## src/rtl/div_unit.sv

```systemverilog
// Iterative radix-2 restoring divider for RV32M DIV/DIVU/REM/REMU, one quotient bit per clock.
// Latency: 33 cycles from the accept edge to done; divide-by-zero and signed overflow take 1 cycle.
// Backpressure: busy stalls the pipeline; start is ignored while busy, and flush aborts with no done.
//
// Ports:
//   clk, rst          : clock and synchronous active-high reset
//   start, func3      : launch request and operation select (100 DIV, 101 DIVU, 110 REM, 111 REMU)
//   dividend, divisor : rs1 / rs2 operands, sampled when start is accepted
//   flush             : abort any in-flight operation
//   busy, done        : registered status; done is a one-cycle pulse
//   result            : quotient or remainder, held until the next done
module div_unit #(
  parameter int XLEN = 32
) (
  input  logic            clk,
  input  logic            rst,
  input  logic            start,
  input  logic [2:0]      func3,
  input  logic [XLEN-1:0] dividend,
  input  logic [XLEN-1:0] divisor,
  input  logic            flush,
  output logic            busy,
  output logic            done,
  output logic [XLEN-1:0] result
);

  localparam int CW = $clog2(XLEN);

  typedef enum logic [1:0] {
    S_IDLE,
    S_RUN,
    S_FINISH
  } state_t;

  state_t          state;
  logic [CW-1:0]   cnt;
  logic [2:0]      func3_q;
  logic            a_sgn;     // raw sign bit of the original dividend
  logic            b_sgn;     // raw sign bit of the original divisor
  logic [XLEN-1:0] divr;      // |divisor|
  logic [XLEN-1:0] quo;       // dividend bits shift out the top, quotient bits shift in the bottom
  logic [XLEN:0]   prem;      // 33-bit partial remainder

  // Decode of the incoming request (used only on the accept cycle).
  logic            in_signed;
  logic            in_rem;
  logic [XLEN-1:0] a_abs;
  logic [XLEN-1:0] b_abs;
  logic            div0;
  logic            ovf;

  // Decode of the latched operation.
  logic            q_signed;
  logic            q_rem;
  logic            q_neg;
  logic            r_neg;

  // One restoring iteration.
  logic [XLEN:0]   prem_sh;
  logic [XLEN:0]   diff;
  logic            qbit;
  logic [XLEN:0]   prem_nx;
  logic [XLEN-1:0] quo_nx;
  logic [XLEN-1:0] fin_q;
  logic [XLEN-1:0] fin_r;
  logic [XLEN-1:0] fin_val;

  always_comb begin
    in_signed = func3[2] & ~func3[0];
    in_rem    = func3[2] & func3[1];
    // Negating 0x80000000 yields 0x80000000, which is the correct unsigned magnitude.
    a_abs     = (in_signed && dividend[XLEN-1]) ? -dividend : dividend;
    b_abs     = (in_signed && divisor[XLEN-1])  ? -divisor  : divisor;
    div0      = (divisor == '0);
    ovf       = in_signed && (dividend == {1'b1, {(XLEN-1){1'b0}}}) && (divisor == '1);
  end

  always_comb begin
    q_signed = func3_q[2] & ~func3_q[0];
    q_rem    = func3_q[2] & func3_q[1];
    q_neg    = q_signed & (a_sgn ^ b_sgn);
    r_neg    = q_signed & a_sgn;

    prem_sh  = {prem[XLEN-1:0], quo[XLEN-1]};
    // Bit XLEN of the difference is the borrow: set means the trial subtraction went negative.
    diff     = prem_sh - {1'b0, divr};
    qbit     = ~diff[XLEN];
    prem_nx  = qbit ? diff : prem_sh;
    quo_nx   = {quo[XLEN-2:0], qbit};

    fin_q    = q_neg ? -quo_nx : quo_nx;
    fin_r    = r_neg ? -prem_nx[XLEN-1:0] : prem_nx[XLEN-1:0];
    fin_val  = q_rem ? fin_r : fin_q;
  end

  always_ff @(posedge clk) begin
    if (rst) begin
      state   <= S_IDLE;
      cnt     <= '0;
      func3_q <= '0;
      a_sgn   <= 1'b0;
      b_sgn   <= 1'b0;
      divr    <= '0;
      quo     <= '0;
      prem    <= '0;
      busy    <= 1'b0;
      done    <= 1'b0;
      result  <= '0;
    end else if (flush) begin
      // Abort wins over everything, including a same-cycle start; result is left untouched.
      state <= S_IDLE;
      busy  <= 1'b0;
      done  <= 1'b0;
    end else begin
      case (state)
        S_IDLE: begin
          done <= 1'b0;
          if (start) begin
            func3_q <= func3;
            a_sgn   <= dividend[XLEN-1];
            b_sgn   <= divisor[XLEN-1];
            divr    <= b_abs;
            quo     <= a_abs;
            prem    <= '0;
            cnt     <= CW'(XLEN - 1);
            busy    <= 1'b1;
            if (div0) begin
              // Remainder is the original (signed) dividend, not its magnitude.
              state  <= S_FINISH;
              done   <= 1'b1;
              result <= in_rem ? dividend : '1;
            end else if (ovf) begin
              state  <= S_FINISH;
              done   <= 1'b1;
              result <= in_rem ? '0 : {1'b1, {(XLEN-1){1'b0}}};
            end else begin
              state <= S_RUN;
            end
          end
        end

        S_RUN: begin
          prem <= prem_nx;
          quo  <= quo_nx;
          if (cnt == '0) begin
            // Sign fix-up is folded into the final iteration so result lands on the FINISH entry edge.
            state  <= S_FINISH;
            done   <= 1'b1;
            result <= fin_val;
          end else begin
            cnt <= cnt - 1'b1;
          end
        end

        S_FINISH: begin
          state <= S_IDLE;
          busy  <= 1'b0;
          done  <= 1'b0;
        end

        default: begin
          state <= S_IDLE;
          busy  <= 1'b0;
          done  <= 1'b0;
        end
      endcase
    end
  end

endmodule
```

## config.mk

```make
export PLATFORM = asap7
export DESIGN_NAME = div_unit
export DESIGN_NICKNAME = d
export VERILOG_FILES = /design/src/rtl/div_unit.sv
export SDC_FILE = /design/constraint.sdc
export NUM_CORES = 1
export LEC_CHECK = 0
export BUFFER_PORTS_ARGS = -buffer_cell BUFx3_ASAP7_75t_R
export CAP_MARGIN = 30
export CORE_UTILIZATION = 40
export CORNER = WC
export DETAILED_ROUTE_END_ITERATION = 6
export GPL_TIMING_DRIVEN = 0
export PLACE_DENSITY = 0.58
export SETUP_SLACK_MARGIN = 20.0
export SLEW_MARGIN = 10
export SYNTH_ARGS = -nofsm -noshare
export SYNTH_HDL_FRONTEND = slang
export SYNTH_SLANG_ARGS = --single-unit
```

## constraint.sdc

```tcl
# times in ps, capacitances in fF
create_clock -name clk -period 2070 [get_ports clk]
set_clock_uncertainty 5 [all_clocks]
set_input_delay 414 -clock clk [delete_from_list [all_inputs] [get_ports clk]]
set_output_delay 414 -clock clk [all_outputs]
set_load 10 [all_outputs]
```

# Yosys cells after proc, flatten, opt, wreduce, memory -nomap -nowiden
# Cells that the tools add are included.
# totals
regBits	142
input_bits	71
out_inout_bits	34
wordCells	83
# classes
addsub	6
n_eq_ne	7
muxes	32
n_bitwise	12
n_reduce_logical	15
# op_table
op	n
$mux 32	14
$pmux 32 s2	3
$neg 32->32	4
$eq 32x32->1 const B	2
$sub 33x32->33	1
$logic_not 32->1	1
$mux 5	2
$pmux 5 s2	1
$mux 2	4
$and 1x1->1	6
$ne 2x2->1 const B	3
$reduce_and 3->1	2
$logic_not 5->1	1
$mux 1	5
$not 1->1	5
$reduce_and 5->1	1
$sub 5x1->5 const B	1
$logic_and 1x1->1	4
$pmux 1 s2	2
$pmux 2 s2	1
$reduce_and 2->1	2
$reduce_and 4->1	1
$ne 3x3->1 const B	1
$eq 2x1->1 const B	1
other kinds (4)	4

# Depth between registers and ports, before layout
# Gate-level depths: netlist (run 1).
# depth
word_depth	8
ltp_mapped	20
depth_no_buf	16

# Worst setup path before layout (run 1)
# OpenSTA, ideal clock, no wires.
# synth_path
path_type	in2reg
start	input port divisor[4]
end	register result[21]
setup_ps	8.5
arrival_ps	1319.8
t_required_ps	2056.5
slack_ps	736.7
stages	16
path_buffers	2
path_cell_list	OR5x1 > OR4x1 > OR5x1 > OR3x1 > OR4x1 > OR3x1 > OR2x2 > OR5x1 > OA211x2 > NAND2x1 > NAND3x1 > BUFx2 > AO221x1 > AO21x1 > OA211x2 > BUFx2
# synth_between
elab_chain_cells	4
word_cells_on_any_way	8
cone_classes	2 x eq/ne; 3 x mux; 3 x reduce/logical
# synth_rtl
element	line	text
from (decl)	20	input logic [XLEN-1:0] divisor,
$eq 32x32->1 / $logic_not 32->1 (equally long branches)	75, 74	
$logic_and 1x1->1 / $mux 32 (equally long branches)	75, 127	
$ne 3x3->1 (no line) / $mux 32 (equally long branches)	-	
$reduce_and 5->1 (no line) / $pmux 32 s2 (equally long branches)	-	
to (signal assigned)	131	result <= in_rem ? dividend : '1;
to (signal assigned)	135	result <= in_rem ? '0 : {1'b1, {(XLEN-1){1'b0}}};
to (signal assigned)	149	result <= fin_val;
to (decl)	24	output logic [XLEN-1:0] result
# Several ways; a longest one is shown, not always the timed one. The select of a mux whose other input is x is not followed.
# A chain may end at the register's enable or synchronous reset.

# Final worst setup path (run 1)
# layout_path
start	input port divisor[3]
end	register result[22]
# Same word-level chain as after synthesis.

==> reports/metrics.csv, run 1 <==
stage;metric;value;unit
sta;final hold vios;0;
cts;TritonCTS clock tree;done;
pwr;peak supply drop;417;µV
sta;Fmax;725;MHz
logic_synthesis;Async S/R FF share, synth;0;%
logic_synthesis;top cell type's share of synthesized area;20.2;%
pwr;Flop pwr share;31.7;%
sta;worst hold slack;82.4;ps
cts;htree depth;4;
logic_synthesis;synth top area cells;DFFHQNx1 20%, XNOR2x2 9.8%, OA211x2 6.9%;
floorplan;Horiz. Die Dim;24.6;µm
setup_path;Crit Path Max Fanout;10;
layout;n_diodes;0;
layout;fin cells;1998;
setup_path;FF-to-FF Start;quo[31];
layout;area used by multi-input combinational logic;148;µm²
global_routing;vias in the first global route;14807;
place;Final GP Congestion;0.624;
logic_synthesis;sequential share of the synthesized area;20.2;%
pwr;clock network fraction of total power;39.8;%
global_routing;first-pass GRT wire length;8900;µm
logic_synthesis;post-synthesis adder-cell area fraction;0.868;%
logic_synthesis;XOR/XNOR Fraction of Synth Area;13.7;%
cts;Clk pin slew, worst setup/hold paths;19;ps
setup_path;crit-path max cell delay;119;ps
cts;Num CTS Buffers;17;
logic_synthesis;largest family of logic cells by synthesized area;compound AO/OA/AOI/OAI gates;
setup_path;Crit path max-delay family;simple AND/OR/NAND/NOR gates;
floorplan;effective utilization at floorplan;40.5;%
route;DRT Pass-1 Iters;4;
place;DP HPWL;4980;µm
global_routing;gr usage total;12.1;%
logic_synthesis;Synth top cells by count;157 x BUFx2, 153 x AND2x2, 142 x DFFHQNx1;
place;DP Cell Count;1966;
cts;post_cts resized;0;
setup_path;Worst setup SP type;primary input;
setup_path;Cell Chain, Critical Path;BUFx3 -> OR5x1 -> OR4x1 -> OR5x1 -> OR3x1 -> OR4x1 -> OR3x1 -> OR2x2 -> OR5x1 -> OA211x2 -> NAND2x1 -> NAND3x1 -> BUFx2 -> AO221x1 -> AO21x1 -> OA211x2 -> BUFx2;
logic_synthesis;area fraction in compound gates after synthesis;30.2;%
layout;Storage cell area;41.4;µm²
layout;fin nets;1891;
setup_path;Setup CP Type;in2reg;
pwr;Pwr per Cell Area;1020;nW/µm²
route;vias;16869;
setup_path;Max stage delay cell, worst path;OR5x1;
sta;Slew @ Worst Pin;147;ps
logic_synthesis;synthesized cell area;205;µm²
worst_hold_path;Hold Crit Class;reg2reg;
layout;P&R area growth vs syn;10.8;%
logic_synthesis;number of distinct library cells after synthesis;38;
logic_synthesis;most used flip-flop cell after synthesis;DFFHQNx1;
floorplan;# rows;83;
cts;worst skew pair latency;122;ps
sta;Final Cycle Share;66.6;%
route;Final ANT Viol Nets;0;
floorplan;CORE AREA;506;µm²
setup_path;WP buf/inv;3;
logic_synthesis;Synthesized Nets;1768;
route;final WL;6140;µm
route;Starting DRT DRC Count;323;
setup_path;flop2flop setup slack;967;ps
sta;fin. max-slew vios;0;
route;WL per Instance;3.07;µm
logic_synthesis;most frequent cell after synthesis;BUFx2;
logic_synthesis;Cells after Synth;1696;
sta;setup slack after layout;691;ps
logic_synthesis;Avg Cell Area, Syn;0.121;µm²
layout;Fillers;2697;
route;Via-to-Cell Ratio;8.44;
floorplan;die height;24.6;µm
route;drt drc;0;
cts;CTS Buffer Depth;2;
layout;share of post-route cells with drive strength above 1;49.6;%
setup_path;Required @ worst endpoint;2166;ps
global_routing;maximum number of pins on one net before global-route repair;17;
sta;# setup viols final;0;
setup_path;CP startpoint;divisor[3];
logic_synthesis;Yosys reg bits;142;
run_status;status;finished clean;
worst_hold_path;Hold Crit Start;busy;
floorplan;IO Count;105;
sta;unrepaired setup endpoints after global routing;false;
place;pre-CTS WS;586;ps
cts;number of setup buffers added after CTS;0;
pwr;Net Sw Frac;29.1;%
setup_path;Crit. End Element;flop;
cts;Num Clock Sinks;142;
logic_synthesis;cell accounting for the most synthesized area;DFFHQNx1;
sta;minimum clock period;1379;ps
pwr;part of the power in combinational logic;28.5;%
cts;hold_buf cts;0;
setup_path;CP arrival;1475;ps
floorplan;die area;607;µm²
global_routing;gr ovfl total;0;
logic_synthesis;Synth warnings;1;
cts;Root Driver;BUFx8;
setup_path;CP dominant cell by count;OR5x1;
logic_synthesis;simple-gate share of the synthesized area;27.2;%
sta;post-route setup TNS;0;ps
flow_run;Max Cap Viol;0;
pwr;Net Sw Power;67.2;µW
sta;Worst slew margin;54.2;%
pwr;Pleak;3.25;µW
pwr;Internal Power;161;µW
place;number of port buffers;104;
## metal layers
metal	up-vias	track usage [%]	wire, µm
M7	-	0.101	5
M6	2	0.0203	1
M5	2	2.28	104
M4	79	3.58	541
M3	972	24.7	3020
M2	9504	27.7	2470
M1	6310	-	-
## layout make-up
type                            count  area share (%)
Sequential cell                   142            18.2
Clock inverter                      8           0.411
Multi-Input combinational cell   1296            65.0
Inverter                           98            1.89
Tap cell                          166            2.13
Buffer                            160            5.16
Timing Repair Buffer              104            4.01
Clock buffer                       24            3.16
## power groups by stage
stage	registers, µW	clock network, µW	logic (µW)
2_1_floorplan	74.1	0	53.0
3_3_place_gp	75.0	0	65.2
3_5_place_dp	75.0	0	65.4
4_1_cts	73.2	93.0	65.6
5_1_grt	73.4	95.5	68.5
6_report	73.2	92.1	66.0
## cell families (layout without fill, tap and decap cells)
family                   Yosys count  in the layout
AO/OA/AOI/OAI                    499            499
buffers and inverters            258            394
XOR/XNOR                         175            175
adder cells (fa/ha/maj)           13             13
flip-flops                       142            142
AND/OR/NAND/NOR                  609            609
## registers in the layout, summed over array words and instances, names as in the netlist
| name | count |
|---|---|
| a_sgn | 1 |
| state | 2 |
| b_sgn | 1 |
| quo | 32 |
| result | 32 |
| prem | 32 |
| func3_q | 3 |
| busy | 1 |
| divr | 32 |
| done | 1 |
| cnt | 5 |
## stage by stage
step                util [%]  power, µW  area, µm²
floorplan                  -        127        205
global placement        43.3        140        219
detailed placement      43.3        140        219
CTS                     44.9        232        227
global route            44.9        237        227
finish                  44.9        231        227
## placed cells by master (no fill, tap or decap), types with 35 or more instances in the layout
master    instances
XNOR2x2         125
OA211x2         122
NOR2x1           35
OA21x2           76
BUFx2           159
AND4x1           40
NAND2x1         117
OR3x1            87
AND2x2          153
INVx1            98
AND3x1           69
AO21x1           93
OR2x2            46
DFFHQNx1        142
XOR2x2           50
AOI211x1         44
BUFx3           106
## path summary, 6_finish.rpt
kind | end | cells after the start
setup / recovery | result[22] | 17
hold reg to reg | busy | 1
setup reg to reg | result[24] | 20
hold / removal | busy | 1
Note: power is estimated with default switching activity, not from simulation.
==> run 2: changes to the inputs <==
--- a/config.mk
+++ b/config.mk
@@ -11,7 +11,7 @@
 export CORNER = WC
 export DETAILED_ROUTE_END_ITERATION = 6
 export GPL_TIMING_DRIVEN = 0
-export PLACE_DENSITY = 0.58
+export PLACE_DENSITY = 0.6
 export SETUP_SLACK_MARGIN = 20.0
 export SLEW_MARGIN = 10
 export SYNTH_ARGS = -nofsm -noshare
==> constraint.sdc (replaced) <==
# times in ps, capacitances in fF
create_clock -name clk -period 1136 [get_ports clk]
set_clock_uncertainty 5 [all_clocks]
set_input_delay 227.2 -clock clk [delete_from_list [all_inputs] [get_ports clk]]
set_output_delay 227.2 -clock clk [all_outputs]
set_load 10 [all_outputs]
==> reports/metrics.csv, run 2 (same netlist as run 1, synthesis figures left out) <==
stage;metric;value;unit;change
run_status;status;finished clean;;unchanged
floorplan;# rows;83;;unchanged
cts;CTS Buffer Depth;2;;unchanged
cts;Num CTS Buffers;17;;unchanged
place;Final GP Congestion;0.638;;was 0.624
layout;fin nets;1898;;was 1891
route;DRT Pass-1 Iters;4;;unchanged
setup_path;flop2flop setup slack;58;ps;was 967 ps
global_routing;first-pass GRT wire length;8710;µm;was 8900 µm
floorplan;die area;607;µm²;unchanged
floorplan;die height;24.6;µm;unchanged
layout;P&R area growth vs syn;11.4;%;was 10.8%
global_routing;maximum number of pins on one net before global-route repair;17;;unchanged
route;Via-to-Cell Ratio;8.40;;was 8.44
setup_path;Critical R2R Capture;result[24];;unchanged
worst_hold_path;Hold Crit Class;reg2reg;;unchanged
global_routing;vias in the first global route;14745;;was 14807
sta;Worst slew margin;52.4;%;was 54.2%
setup_path;Crit. End Element;flop;;unchanged
place;pre-CTS WS;-129;ps;was 586 ps
route;final WL;5990;µm;was 6140 µm
worst_hold_path;hold-critical path depth;1;;unchanged
cts;htree depth;4;;unchanged
cts;Root Driver;BUFx8;;unchanged
pwr;Pleak;3.29;µW;was 3.25 µW
sta;post-route setup TNS;0;ps;unchanged
setup_path;Worst setup SP type;primary input;;unchanged
floorplan;IO Count;105;;unchanged
layout;n_diodes;0;;unchanged
cts;TritonCTS clock tree;done;;unchanged
pwr;Final Power;434;µW;was 231 µW
setup_path;crit-path max cell delay;95;ps;was 119 ps
worst_hold_path;Hold Path End;result[5];;was busy
sta;fin. max-slew vios;0;;unchanged
route;drt drc;0;;unchanged
sta;unrepaired setup endpoints after global routing;false;;unchanged
route;vias;16842;;was 16869
global_routing;gr usage total;11.7;%;was 12.1%
setup_path;FF-to-FF Start;quo[31];;unchanged
pwr;part of the power in combinational logic;27.0;%;was 28.5%
sta;minimum clock period;1097;ps;
sta;final hold vios;0;;unchanged
setup_path;Crit path max-delay family;simple AND/OR/NAND/NOR gates;;unchanged
floorplan;effective utilization at floorplan;40.5;%;unchanged
setup_path;Crit Path Max Fanout;10;;unchanged
global_routing;gr ovfl total;0;;unchanged
floorplan;CORE AREA;506;µm²;unchanged
setup_path;WP buf/inv;3;;unchanged
sta;setup slack after layout;38.5;ps;was 691 ps
setup_path;Setup CP Type;in2reg;;unchanged
sta;Final Cycle Share;96.6;%;
pwr;Pwr per Cell Area;1900;nW/µm²;was 1020 nW/µm²
sta;worst hold slack;81.0;ps;was 82.4 ps
pwr;Internal Power;308;µW;was 161 µW
cts;hold_buf cts;0;;unchanged
pwr;clock network fraction of total power;42.3;%;was 39.8%
setup_path;Required @ worst endpoint;1239;ps;was 2166 ps
cts;Clk pin slew, worst setup/hold paths;19;ps;about the same
setup_path;Cell Chain, Critical Path;BUFx3 -> OR5x1 -> OR4x1 -> OR5x1 -> OR3x1 -> OR4x1 -> OR3x1 -> OR2x2 -> OR5x2 -> OA211x2 -> NAND2x1 -> NAND3x1 -> BUFx3 -> AO221x1 -> AO21x1 -> OA211x2 -> BUFx2;;was BUFx3 -> OR5x1 -> OR4x1 -> OR5x1 -> OR3x1 -> OR4x1 -> OR3x1 -> OR2x2 -> OR5x1 -> OA211x2 -> NAND2x1 -> NAND3x1 -> BUFx2 -> AO221x1 -> AO21x1 -> OA211x2 -> BUFx2
setup_path;R2R depth;20;;unchanged
setup_path;CP arrival;1201;ps;was 1475 ps
layout;commonest cells after routing, fill and taps aside;159 x BUFx2, 153 x AND2x2, 142 x DFFHQNx1, 125 x XNOR2x2, 122 x OA211x2;;unchanged
cts;Num Clock Sinks;142;;unchanged
sta;Slew @ Worst Pin;152;ps;was 147 ps
floorplan;Horiz. Die Dim;24.6;µm;unchanged
route;WL per Instance;2.99;µm;was 3.07 µm
place;number of port buffers;104;;unchanged
layout;commonest non-fill, non-tap cell in the layout;BUFx2;;unchanged
cts;worst skew pair latency;126;ps;was 122 ps
route;Starting DRT DRC Count;337;;was 323
place;DP HPWL;4810;µm;was 4980 µm
pwr;Net Sw Frac;28.3;%;was 29.1%
sta;# setup viols final;0;;unchanged
layout;share of post-route cells with drive strength above 1;49.9;%;was 49.6%
sta;Fmax;911;MHz;
worst_hold_path;Hold Crit Start;result[5];;was busy
pwr;Flop pwr share;30.6;%;was 31.7%
layout;Final Util;45.1;%;was 44.9%
pwr;peak supply drop;856;µV;was 417 µV
route;Final ANT Viol Nets;0;;unchanged
setup_path;Max stage delay cell, worst path;OR5x2;;was OR5x1
pwr;Net Sw Power;123;µW;was 67.2 µW
flow_run;Max Cap Viol;0;;unchanged
run 2: cell types whose count changed in the layout (fill, tap and decap cells not counted):
cell	before	now
INVx3	4	1
BUFx24	3	5
OR5x2	0	1
CKINVDCx5p33	1	0
OR5x1	5	4
INVx6	1	2
BUFx3	106	112
BUFx4f	0	2
run 2: area by class of cell:
class,count,area (µm²)
Buffer,160,11.8
Clock buffer,27,8.21
Clock inverter,5,0.510
Fill cell,2600,278
Inverter,98,4.29
Multi-Input combinational cell,1296,148
Sequential cell,142,41.4
Tap cell,166,4.84
Timing Repair Buffer,111,9.62
run 2: worst max path at each step:
stage / to / cells past startpoint / startpoint
after detailed placement: result[2] / 16 / divisor[2]
after CTS: result[22] / 17 / divisor[2]
after global routing: result[24] / 20 / quo[31]
after floorplan: result[21] / 16 / divisor[4]
final: result[22] / 17 / divisor[3]
after global placement: result[1] / 16 / divisor[2]
run 2: worst register-to-register path, stage delays in order, from the launching register on:
cell      delay [ps]
DFFHQNx1         112
INVx1             53
NOR2x1            32
FAx1              57
MAJx2             58
OA211x2           50
OR2x2             39
AO211x2           56
BUFx2             70
BUFx3             67
AOI211x1          41
AOI21x1           39
NAND2x1           35
AND4x1            32
BUFx2             45
AO21x1            60
OA211x2           69
XNOR2x2           44
AO21x1            32
OA211x2           52
BUFx2             30
run 2: metrics by stage:
step | area (µm²) | std cells
floorplan | 205 | 1696
global placement | 219 | 1966
detailed placement | 219 | 1966
CTS | 228 | 2002
global route | 228 | 2005
finish | 228 | 2005
run 2: per-layer routing:
layer	GRT usage, %	routed length (µm)	vias to the layer above
M7	0	0	-
M6	0	1	0
M5	2.57	128	2
M4	2.88	519	115
M3	24.5	3000	1015
M2	26.8	2340	9386
M1	-	-	6324
run 2: repair_timing:
item	4_1_cts	5_1_grt
hold endpoints to repair	0	0
setup buffers	4	3
resized for setup	1	3
pin swaps	3	4
setup endpoints to repair	19	17
run 2: power groups by stage:
stage          Clock [µW]  Combinational, µW  Sequential, µW
2_1_floorplan           0               94.5             135
3_3_place_gp            0                116             136
3_5_place_dp            0                116             136
4_1_cts               186                117             133
5_1_grt               190                122             133
6_report              184                117             133
